==> config.mk <==
export PLATFORM = asap7
export DESIGN_NAME = seg_to_bin
export DESIGN_NICKNAME = d
export VERILOG_FILES = /design/src/rtl/seg_to_bin.sv
export SDC_FILE = /design/constraint.sdc
export NUM_CORES = 1
export LEC_CHECK = 0
export BUFFER_PORTS_ARGS = -buffer_cell BUFx2_ASAP7_75t_R
export CAP_MARGIN = 20
export CORE_MARGIN = 1.2
export CORE_UTILIZATION = 39
export CORNER = TC
export CTS_CLUSTER_DIAMETER = 50
export DETAILED_ROUTE_END_ITERATION = 16
export PLACE_DENSITY_LB_ADDON = 0.15
export SETUP_SLACK_MARGIN = 15.0
export SLEW_MARGIN = 20
export SYNTH_ARGS = -nofsm -noshare
export SYNTH_HDL_FRONTEND = slang
export SYNTH_SLANG_ARGS = --single-unit
==> constraint.sdc <==
# times in ps, capacitances in fF
create_clock -name clk -period 380 [get_ports clk]
set_input_delay 57 -clock clk [delete_from_list [all_inputs] [get_ports clk]]
set_output_delay 57 -clock clk [all_outputs]
set_load 2 [all_outputs]
==> src/rtl/seg_to_bin.sv <==
// seg_to_bin: converts two active-low 7-segment digits (g..a) to a 7-bit binary value via reverse double-dabble.
// Ports: clk, rst (sync, active-high); seg1/seg0 tens/units patterns; start request;
//        busy (not IDLE), done (one-cycle pulse), err (last pattern illegal), bin (0..99).
// Define BLANK_TENS_EN to accept a blank tens digit (1111111) as 0.
module seg_to_bin (
  input  logic       clk,
  input  logic       rst,
  input  logic [6:0] seg1,
  input  logic [6:0] seg0,
  input  logic       start,
  output logic       busy,
  output logic       done,
  output logic       err,
  output logic [6:0] bin
);
  typedef enum logic [1:0] {IDLE, SHIFT, DONE} state_t;
  state_t state_q, state_d;
  logic [7:0] bcd_q, bcd_d, acc_q, acc_d;
  logic [2:0] cnt_q, cnt_d;
  logic [6:0] bin_q, bin_d;
  logic err_q, err_d;
  logic [4:0] tens, units;
  logic [15:0] sh;
  // Returns {legal, bcd}.
  function automatic logic [4:0] dec(input logic [6:0] s);
    case (s)
      7'b1000000: dec = 5'h10;
      7'b1111001: dec = 5'h11;
      7'b0100100: dec = 5'h12;
      7'b0110000: dec = 5'h13;
      7'b0011001: dec = 5'h14;
      7'b0010010: dec = 5'h15;
      7'b0000010: dec = 5'h16;
      7'b1111000: dec = 5'h17;
      7'b0000000: dec = 5'h18;
      7'b0010000: dec = 5'h19;
      default:    dec = 5'h00;
    endcase
  endfunction
`ifdef BLANK_TENS_EN
  assign tens = (seg1 == 7'h7f) ? 5'h10 : dec(seg1);
`else
  assign tens = dec(seg1);
`endif
  assign units = dec(seg0);
  assign sh = {bcd_q, acc_q} >> 1;
  always_comb begin
    state_d = state_q;
    bcd_d = bcd_q;
    acc_d = acc_q;
    cnt_d = cnt_q;
    bin_d = bin_q;
    err_d = err_q;
    case (state_q)
      IDLE: if (start) begin
        bcd_d = {tens[3:0], units[3:0]};
        acc_d = '0;
        cnt_d = '0;
        state_d = (tens[4] && units[4]) ? SHIFT : DONE;
        if (!(tens[4] && units[4])) begin
          err_d = 1'b1;
          bin_d = '0;
        end
      end
      SHIFT: begin
        bcd_d[7:4] = (sh[15:12] >= 4'd8) ? sh[15:12] - 4'd3 : sh[15:12];
        bcd_d[3:0] = (sh[11:8] >= 4'd8) ? sh[11:8] - 4'd3 : sh[11:8];
        acc_d = sh[7:0];
        cnt_d = cnt_q + 3'd1;
        // After seven shifts the low binary bits sit in acc_q[7:1]; the eighth shift only fills the pipeline.
        if (cnt_q == 3'd7) begin
          bin_d = acc_q[7:1];
          err_d = 1'b0;
          state_d = DONE;
        end
      end
      DONE: state_d = IDLE;
      default: state_d = IDLE;
    endcase
  end
  always_ff @(posedge clk) begin
    if (rst) begin
      state_q <= IDLE;
      bcd_q <= '0;
      acc_q <= '0;
      cnt_q <= '0;
      bin_q <= '0;
      err_q <= 1'b0;
    end else begin
      state_q <= state_d;
      bcd_q <= bcd_d;
      acc_q <= acc_d;
      cnt_q <= cnt_d;
      bin_q <= bin_d;
      err_q <= err_d;
    end
  end
  assign busy = (state_q != IDLE);
  assign done = (state_q == DONE);
  assign err = err_q;
  assign bin = bin_q;
endmodule

After elaboration in Yosys (flattened, before gate mapping)
Index checks and enable logic that the tools add are counted.
- register bits: 29
- output and inout port bits: 10
- logic and storage cells: 66
- bits of input ports: 17
- equal/unequal tests: 24
- reduce and logical (&&, ||, !) cells: 9
- multiplexer cells: 22
- magnitude comparators: 2
- add/subtract/negate cells: 3
- operators with widths (cell ; number):
    one-hot mux 5 bit (10 select lines) ; 2
    equality test 7 x 5 -> 1 bit, second input constant ; 6
    equality test 7 bit, second input constant ; 6
    one-hot mux 8 bit (2 select lines) ; 2
    equality test 7 x 6 -> 1 bit, second input constant ; 4
    two-way mux 7 bit ; 3
    two-way mux 8 bit ; 2
    equality test 7 x 2 -> 1 bit, second input constant ; 2
    logical NOT 7 bit ; 2
    one-hot mux 7 bit (2 select lines) ; 1
    two-way mux 4 bit ; 2
    two-way mux 2 bit ; 3
    != test 2 bit, second input constant ; 3
    one-hot mux 3 bit (2 select lines) ; 1
    greater-or-equal comparator 3 x 4 -> 1 bit, second input constant ; 1
    greater-or-equal comparator 4 bit, second input constant ; 1
    one-hot mux 2 bit (2 select lines) ; 1
    AND reduction 2 bit ; 2
    AND reduction 4 bit ; 1
    nonzero test 2 bit ; 2
    subtractor 3 x 2 -> 4 bit, second input constant ; 1
    subtractor 4 x 2 -> 4 bit, second input constant ; 1
    adder 3 x 1 -> 3 bit, second input constant ; 1
    equality test 3 bit, second input constant ; 1
    7 further kinds ; 9

Logic depth before layout (Yosys ltp)
Gate-level depths: netlist of the first run.
- word-level depth: 6
- mapped depth: 7
- gate-level depth less buffers: 6

Worst setup path before layout of the first run
OpenSTA, ideal clock, no wires.
- path kind: reg2reg
- start: register state_q[0]
- end: register bcd_q[3]
- cell stages (with the launch flop): 7
- path buffers: 0
- required time: 361.7 ps
- slack: 112.0 ps
- arrival time: 249.7 ps
- setup time: 18.3 ps
- period minus slack after synthesis: 268.0 ps
- path through: DFFHQNx1 -> INVx1 -> AND2x2 -> OR4x1 -> OA211x2 -> OR3x1 -> INVx1
- longest elaborated chain between the ends: 3
- elaborated cells on any way between the ends: 6
- classes of those cells: eq/ne: 2; mux: 1; reduce/logical: 3
- ends and longest elaborated chain (what ; line ; RTL):
    start: declaration ; 17 ; state_t state_q, state_d;
    start signal: assignment ; 90 ; state_q <= state_d;
    equality test 2 x 1 -> 1 bit or logical NOT 2 bit (tied branches) ; 54 ; case (state_q)
    nonzero test 2 bit (no source line) or != test 2 bit (tied branches) ; n/a ;
    AND reduction 2 bit (no source line) ; n/a ;
    end signal: assignment ; 84 ; bcd_q <= '0;
    end signal: assignment ; 91 ; bcd_q <= bcd_d;
    end: declaration ; 18 ; logic [7:0] bcd_q, bcd_d, acc_q, acc_d;
Parallel ways exist; a longest one is shown, timed or not.
A chain may end at the register's enable or synchronous reset.

Final worst setup path of the first run
- start: register state_q[1]
- end: register bin_q[5] (netlist: bin[5])
- longest elaborated chain between the ends: 3
- elaborated cells on any way between the ends: 8
- classes of those cells: eq/ne: 4; mux: 1; reduce/logical: 3
- ends and longest elaborated chain (what ; line ; RTL):
    equality test 2 x 1 -> 1 bit or logical NOT 2 bit (tied branches) ; 54 ;
    != test 2 bit (no source line) or nonzero test 2 bit (tied branches) ; n/a ;
    AND reduction 4 bit (no source line) ; n/a ;
    end signal: assignment ; 94 ; bin_q <= bin_d;
    end: declaration ; 20 ; logic [6:0] bin_q, bin_d;
Parallel ways exist; a longest one is shown, timed or not.

==> flow_summary.json, run 1 <==
{
  "ys_top_cells_by_area": "DFFHQNx1 34%, OAI22x1 8.5%, INVx1 5.3%",
  "vias": 1751,
  "synth.top_cell.area_share_pct": 34.1,
  "port_buffers": 26,
  "grt_max_degree": 18,
  "clockRootBuffer": "BUFx2",
  "cts_resized": 0,
  "max_freq_ghz": 3.50,
  "dp.cells": 264,
  "place_hpwl_um": 336,
  "syn_area_per_cell_sq_um": 0.126,
  "max_cap_viol_count": 0,
  "die_x_um": 10.2,
  "die_y_um": 10.2,
  "ir_drop_uv": 1550,
  "status": "complete, no violations",
  "m2_length_um": 166,
  "cts_tree": "built",
  "worst_pin_slew_ps": 92.0,
  "drc": 0,
  "rsz0062_at_grt": "no",
  "synth_nets": 207,
  "detail-route-antenna-nets": 0,
  "grt_pass1_wl_um": 725,
  "synth-compound-area-share_pct": 29.4,
  "drive_above_1_share_pct": 35.4,
  "criticalPathCategory": "reg -> reg",
  "finalCritPeriodShare_pct": 75.3,
  "drtIter0Drc": 49,
  "cp_data_required_time_ps": 418,
  "cts_buffer_depth": 2,
  "ys_ff_latch": 28,
  "slew_violations": 0,
  "area_delta_synth_final_pct": 13.6,
  "fin_skew_ps": 5.74,
  "critical_path_arrival_ps": 324,
  "grt_pass1_vias": 1712,
  "yosys.area_share.simple_pct": 25.7,
  "clk_pin_slew_ps": 53,
  "cts.sinks": 28,
  "start_util_pct": 40.7,
  "critPathMaxFanout": 10,
  "wl_m3_um": 217,
  "core_area_sq_um": 58.8,
  "wl_per_cell_um": 1.63,
  "ys_warn_count": 1,
  "synth.distinct_cells": 30,
  "hold_viol": 0,
  "grt_overflow": 0,
  "yosys.area.top_type": "DFFHQNx1",
  "stdcell_count": 268,
  "routed_via_density": 6.53,
  "htreeDepth": 1,
  "num_rows": 28,
  "setup_violations": 0,
  "cts_buffers": 3,
  "r2r_slack_ps": 94,
  "syn_inst": 190,
  "period_needed_ps": 286,
  "yosys.area_share.adder_pct": 0,
  "io_pins": 27,
  "gr-usage-all-layers_pct": 5.33,
  "post_cts.repair.setup_buffers": 0,
  "setup_tns_ps": 0,
  "synth_comb_area_leader": "compound AO/OA/AOI/OAI gates",
  "drt_pass1_iterations": 2,
  "startpoint_type": "register",
  "postCtsHoldBufs": 0,
  "synth_xor_area_share_pct": 2.68,
  "nets": 230,
  "dieArea_sq_um": 105,
  "synth_area_sq_um": 23.9,
  "crit_path_end_kind": "register",
  "synth_sequential_area_ratio_pct": 34.1,
  "drt_wl_total_um": 437,
  "p_leak_nw": 23.0,
  "slew_headroom_pct": 71.2,
  "hp-class": "in -> reg",
  "power_density_nw_per_um2": 5620,
  "wl_m4_um": 30,
  "diodes": 0,
  "place_congestion": 0.528,
  "clk_latency_ps": 54
}
[path summary, 6_finish.rpt]
| check | from | to | cells past startpoint |
|---|---|---|---|
| worst min-delay path | rst | cnt_q[1] | 2 |
| worst max-delay path | state_q[1] | bin[5] | 6 |
| worst min register to register | bin[4] | bin[4] | 1 |
| worst max register to register | state_q[1] | bin[5] | 6 |
[cells by family after synthesis]
logic type / Yosys count
AND/OR/NAND/NOR: 63
AO/OA/AOI/OAI: 57
buffers and inverters: 38
flip-flops: 28
XOR/XNOR: 4
[layout by cell type (no fill, tap or decap), drive strengths merged, types with 4 or more instances in the layout]
master	synthesis	routed
OR3	11	11
NAND2	7	7
BUF	9	30
OA211	10	10
INV	29	30
DFFHQN	28	28
AND2	12	12
OR2	4	4
NOR2	7	7
OR4	9	9
OA21	9	9
XNOR2	4	4
AOI21	4	4
AO21	11	11
OAI22	14	14
[sequential cells by signal (all words and copies together), names as in the netlist]
| name | cells |
|---|---|
| err | 1 |
| acc_q | 7 |
| bcd_q | 8 |
| bin | 7 |
| state_q | 2 |
| cnt_q | 3 |
[area by class of cell]
class                           instances  area, sq um
Inverter                               29         1.27
Tap cell                               56         1.63
Fill cell                             315         31.6
Clock buffer                            3        0.219
Multi-Input combinational cell        124         13.8
Timing Repair Buffer                   27         1.98
Sequential cell                        28         8.16
Clock inverter                          1       0.0729
[routing by layer]
layer / vias to the layer above / share of wire [%] / GRT usage [%]
M7: - / 0 / 0
M6: 0 / 0 / 0
M5: 0 / 5.0 / 1.99
M4: 21 / 6.9 / 1.63
M3: 73 / 50 / 11.3
M2: 938 / 38 / 10.8
M1: 719 / - / -
[through the flow]
stage	area, sq um	hold WS (ps)	total power, mW	utilization [%]	setup slack [ps]
6_report	27.2	28.8	0.153	46.2	94.0
5_1_grt	27.2	28.6	0.157	46.2	77.3
4_1_cts	27.2	28.3	0.153	46.2	92.4
3_5_place_dp	26.9	52.7	0.119	45.7	85.5
3_3_place_gp	26.9	52.9	0.118	45.7	88.3
2_1_floorplan	23.9	51.4	0.112	-	112
[power by group]
part | switching (mW) | internal (mW)
clock network | 0.0284 | 0.00944
registers | 0.00145 | 0.0883
logic | 0.0141 | 0.0109
[synth_stat cells (all sizes together)]
master / instances
INV: 29
DFFHQN: 28
OAI22: 14
AND2: 12
AO21: 11
OR3: 11
OA211: 10
BUF: 9
OA21: 9
OR4: 9
NAND2: 7
NOR2: 7
AOI21: 4
OR2: 4
XNOR2: 4
AND3: 3
AOI211: 3
OR5: 3
AND5: 2
AO32: 2
NAND3: 2
NOR3: 2
AND4: 1
AO31: 1
OA22: 1
OA31: 1
OAI21: 1
[critical path: stages, from the launching register on]
cell and delay, ps:
DFFHQNx1 82, INVx1 25, AO21x1 50, NOR2x1 23
OR2x2 27, OA31x2 42, OAI22x1 19
(Power assumes the default switching activity.)
==> inputs of run 2 (changes only) <==
==> constraint.sdc (replaced) <==
# times in ps, capacitances in fF
create_clock -name clk -period 300 [get_ports clk]
set_input_delay 45 -clock clk [delete_from_list [all_inputs] [get_ports clk]]
set_output_delay 45 -clock clk [all_outputs]
set_load 2 [all_outputs]
==> flow_summary.json, run 2 (synthesized netlist as in run 1, its figures left out) <==
{
  "die_y_um": 10.2,
  "slew_headroom_pct": 70.7,
  "dp.cells": 268,
  "place_hpwl_um": 358,
  "core_area_sq_um": 58.8,
  "postCtsHoldBufs": 0,
  "hold_viol": 0,
  "routed_via_density": 6.59,
  "cts_resized": 0,
  "period_needed_ps": 261,
  "clk_pin_slew_ps": 46,
  "num_rows": 28,
  "setup_violations": 0,
  "r2r_slack_ps": 39,
  "drt_wl_total_um": 454,
  "cts_tree": "built",
  "setup_tns_ps": 0,
  "nets": 234,
  "grt_pass1_vias": 1707,
  "post_cts.repair.setup_buffers": 0,
  "start_util_pct": 40.7,
  "max_freq_ghz": 3.83,
  "clockRootBuffer": "BUFx2",
  "diodes": 0,
  "htreeDepth": 1,
  "vias": 1792,
  "ir_drop_uv": 2010,
  "grt_max_degree": 16,
  "finalCritPeriodShare_pct": 87.0,
  "p_leak_nw": 23.7,
  "criticalPathCategory": "reg -> reg",
  "die_x_um": 10.2,
  "fin_skew_ps": 4.37,
  "port_buffers": 26,
  "wl_per_cell_um": 1.67,
  "power_density_nw_per_um2": 7090,
  "gr-usage-all-layers_pct": 5.52,
  "drt_pass1_iterations": 2,
  "grt_pass1_wl_um": 746,
  "clk_latency_ps": 51,
  "stdcell_count": 272,
  "largest-register": "bcd_q",
  "critical_path_arrival_ps": 306,
  "dieArea_sq_um": 105,
  "fillers": 302,
  "drc": 0,
  "area_delta_synth_final_pct": 15.2,
  "detail-route-antenna-nets": 0,
  "pre_cts_slack_ps": 17.2,
  "crit_path_end_kind": "register",
  "worst_pin_slew_ps": 93.6,
  "cts.sinks": 28,
  "final_core_util_pct": 46.9,
  "slew_violations": 0,
  "drtIter0Drc": 57,
  "rsz0062_at_grt": "no",
  "drive_above_1_share_pct": 36.6,
  "hp-class": "in -> reg",
  "fin_ws_ps": 39.0,
  "cp_data_required_time_ps": 345,
  "status": "complete, no violations",
  "largest_register_ffs": 8,
  "place_congestion": 0.512,
  "layout_common_cells": "29 x INVx1, 29 x BUFx2, 28 x DFFHQNx1",
  "max_cap_viol_count": 0,
  "grt_overflow": 0,
  "cts_buffers": 3,
  "critPathMaxFanout": 9,
  "startpoint_type": "register",
  "cts_buffer_depth": 2,
  "io_pins": 27
}
==> run 2: changes by cell type in the layout (fill, tap and decap cells not counted) <==
cell,delta
INVx3,-1
BUFx3,+4
BUFx4f,+1
==> run 2: layer usage <==
metal	global-route usage (%)	share of wire [%]	routed length, um
M3	11.1	50	225
M4	1.63	7.7	35
M6	0	0	0
M5	2.07	4.6	21
M7	0	0	0
M2	12.0	38	172
==> run 2: layout make-up <==
class | count | area (sq um) | area share [%]
Tap cell | 56 | 1.63 | 5.93
Clock buffer | 4 | 0.335 | 1.22
Sequential cell | 28 | 8.16 | 29.6
Multi-Input combinational cell | 124 | 13.8 | 50.2
Timing Repair Buffer | 31 | 2.33 | 8.47
Inverter | 29 | 1.27 | 4.60
==> run 2: stage by stage <==
| stage | cell area (sq um) | hold WS, ps | power (mW) |
|---|---|---|---|
| 3_3_place_gp | 27.2 | 52.9 | 0.151 |
| 5_1_grt | 27.6 | 19.3 | 0.200 |
| 4_1_cts | 27.6 | 18.9 | 0.196 |
| 6_report | 27.6 | 20.4 | 0.195 |
| 2_1_floorplan | 23.9 | 51.4 | 0.141 |
| 3_5_place_dp | 27.2 | 52.9 | 0.151 |
==> run 2: path summary, 6_finish.rpt <==
path                                  to  startpoint  cells past startpoint
worst min-delay path            cnt_q[2]         rst                      2
worst min register to register    bin[2]      bin[2]                      1
worst max register to register  bcd_q[3]  state_q[0]                      6
worst max-delay path            bcd_q[3]  state_q[0]                      6
==> run 2: power breakdown <==
part / internal (mW) / total, mW / switching, mW
registers: 0.112 / 0.113 / 0.00171
logic: 0.0145 / 0.0328 / 0.0183
clock network: 0.0165 / 0.0490 / 0.0325
==> run 2: worst max-delay path, cell delays in order (launching register included) <==
cell and delay (ps):
DFFHQNx1 63, INVx1 28, AND2x2 43, OR4x1 41, OA211x2 37, OR3x1 29
INVx1 10
==> inputs of run 3 (changes only) <==
--- a/config.mk
+++ b/config.mk
@@ -5,10 +5,10 @@
 export SDC_FILE = /design/constraint.sdc
 export NUM_CORES = 1
 export LEC_CHECK = 0
-export BUFFER_PORTS_ARGS = -buffer_cell BUFx2_ASAP7_75t_R
+export BUFFER_PORTS_ARGS = -buffer_cell BUFx4_ASAP7_75t_R
 export CAP_MARGIN = 20
 export CORE_MARGIN = 1.2
-export CORE_UTILIZATION = 39
+export CORE_UTILIZATION = 40
 export CORNER = TC
 export CTS_CLUSTER_DIAMETER = 50
 export DETAILED_ROUTE_END_ITERATION = 16
==> flow_summary.json, run 3 (synthesized netlist as in run 1, its figures left out) <==
{
  "finalCritPeriodShare_pct": 87.4,
  "rsz0062_at_grt": "no",
  "drive_above_1_share_pct": 36.6,
  "largest-register": "bcd_q",
  "max_cap_viol_count": 0,
  "cts_tree": "built",
  "wl_m4_um": 27,
  "m2_length_um": 180,
  "fin_skew_ps": 5.48,
  "die_y_um": 10.1,
  "wl_per_cell_um": 1.69,
  "start_util_pct": 41.2,
  "core_area_sq_um": 58.0,
  "drc": 0,
  "num_rows": 28,
  "grt_max_degree": 18,
  "final_cell_area_sq_um": 28.3,
  "ir_drop_uv": 2030,
  "drtIter0Drc": 44,
  "htreeDepth": 1,
  "slew_headroom_pct": 70.4,
  "crit_slowest_cell": "DFFHQNx1",
  "startpoint_type": "register",
  "grt_pass1_vias": 1758,
  "worst_pin_slew_ps": 94.7,
  "hold-worst-slack_ps": 11.7,
  "place_hpwl_um": 366,
  "slew_violations": 0,
  "drt_pass1_iterations": 4,
  "io_pins": 27,
  "area_delta_synth_final_pct": 18.2,
  "clockRootBuffer": "BUFx2",
  "critPathMaxFanout": 7,
  "max_freq_ghz": 3.81,
  "diodes": 0,
  "whs_path_depth": 2,
  "max_stage_delay_ps": 63,
  "power_density_nw_per_um2": 6880,
  "timing.rr.end": "bin[1]",
  "setup_violations": 0,
  "place_congestion": 0.537,
  "hp-class": "in -> reg",
  "gr-usage-all-layers_pct": 5.82,
  "status": "complete, no violations",
  "postCtsHoldBufs": 0,
  "critical_path_arrival_ps": 299,
  "pre_cts_slack_ps": 13.1,
  "grt_overflow": 0,
  "p_leak_nw": 25.5,
  "fin_ws_ps": 37.7,
  "cts_buffer_depth": 2,
  "criticalPathCategory": "reg -> reg",
  "vias": 1769,
  "cp_data_required_time_ps": 337,
  "final_core_util_pct": 48.8,
  "largest_register_ffs": 8,
  "routed_via_density": 6.50,
  "hold_viol": 0,
  "detail-route-antenna-nets": 0,
  "crit_start": "state_q[0]",
  "crit_path_end_kind": "register",
  "cts_buffers": 3,
  "holdPathEnd": "cnt_q[2]",
  "period_needed_ps": 262,
  "setup_tns_ps": 0,
  "port_buffers": 26,
  "wl_m3_um": 233,
  "rr_worst_depth": 7,
  "post_cts.repair.setup_buffers": 0,
  "nets": 234,
  "rr_startpoint": "state_q[0]",
  "dieArea_sq_um": 103,
  "path_cells": "INVx1, BUFx3, AND3x1, NOR2x1, OR2x2, OA31x2, OAI22x1",
  "drt_wl_total_um": 460,
  "clk_latency_ps": 53,
  "top_layer": "M5",
  "mostFrequentLayoutCell": "INVx1",
  "die_x_um": 10.1,
  "layout_common_cells": "29 x INVx1, 28 x DFFHQNx1, 26 x BUFx4",
  "clk_pin_slew_ps": 49,
  "r2r_slack_ps": 38,
  "cts.sinks": 28,
  "cts_resized": 0,
  "grt_pass1_wl_um": 786,
  "hold_start": "rst",
  "placed_area_sq_um": 28.0
}
-- run 3: cell types whose count changed in the layout (fill, tap and decap cells not counted), sizes merged --
cell	delta
BUF	-1
INV	+1
-- run 3: critical path, delay by kind of cell (launching register included) --
family                 cells  cell delay, ps
AND/OR/NAND/NOR            3              71
flip-flops                 1              63
AO/OA/AOI/OAI              2              62
buffers and inverters      2              50
-- run 3: where the power goes --
part / internal [mW] / switching (mW)
clock network: 0.0119 / 0.0343
registers: 0.112 / 0.00171
logic: 0.0167 / 0.0181
-- run 3: final cells by class --
cell class	count	area, sq um
clock buffers	3	0.219
clock inverters	1	0.0729
fillers	315	29.7
inverters	29	1.27
multi-input cells	124	13.8
flip-flops and latches	28	8.16
well taps	56	1.63
repair buffers	31	3.09
-- run 3: layer usage --
layer  up-vias  track usage [%]
M1         727                -
M2         948             12.5
M3          75             12.1
M4          19             1.37
M5           0             2.22
M6           0                0
M7           -                0
-- run 3: worst max path at each step --
| stage | to | slack, ps | depth (start not counted) |
|---|---|---|---|
| after floorplan | bcd_q[3] | 32 | 6 |
| final | bin[1] | 38 | 7 |
| after CTS | bin[2] | 38 | 7 |
| after detailed placement | bin[2] | 13 | 7 |
| after global placement | bin[0] | 17 | 7 |
| after global routing | bin[2] | 30 | 7 |
-- run 3: stage by stage --
stage	instances	power, mW
floorplan	190	0.141
global placement	268	0.153
detailed placement	268	0.154
CTS	272	0.195
global route	272	0.200
finish	272	0.195
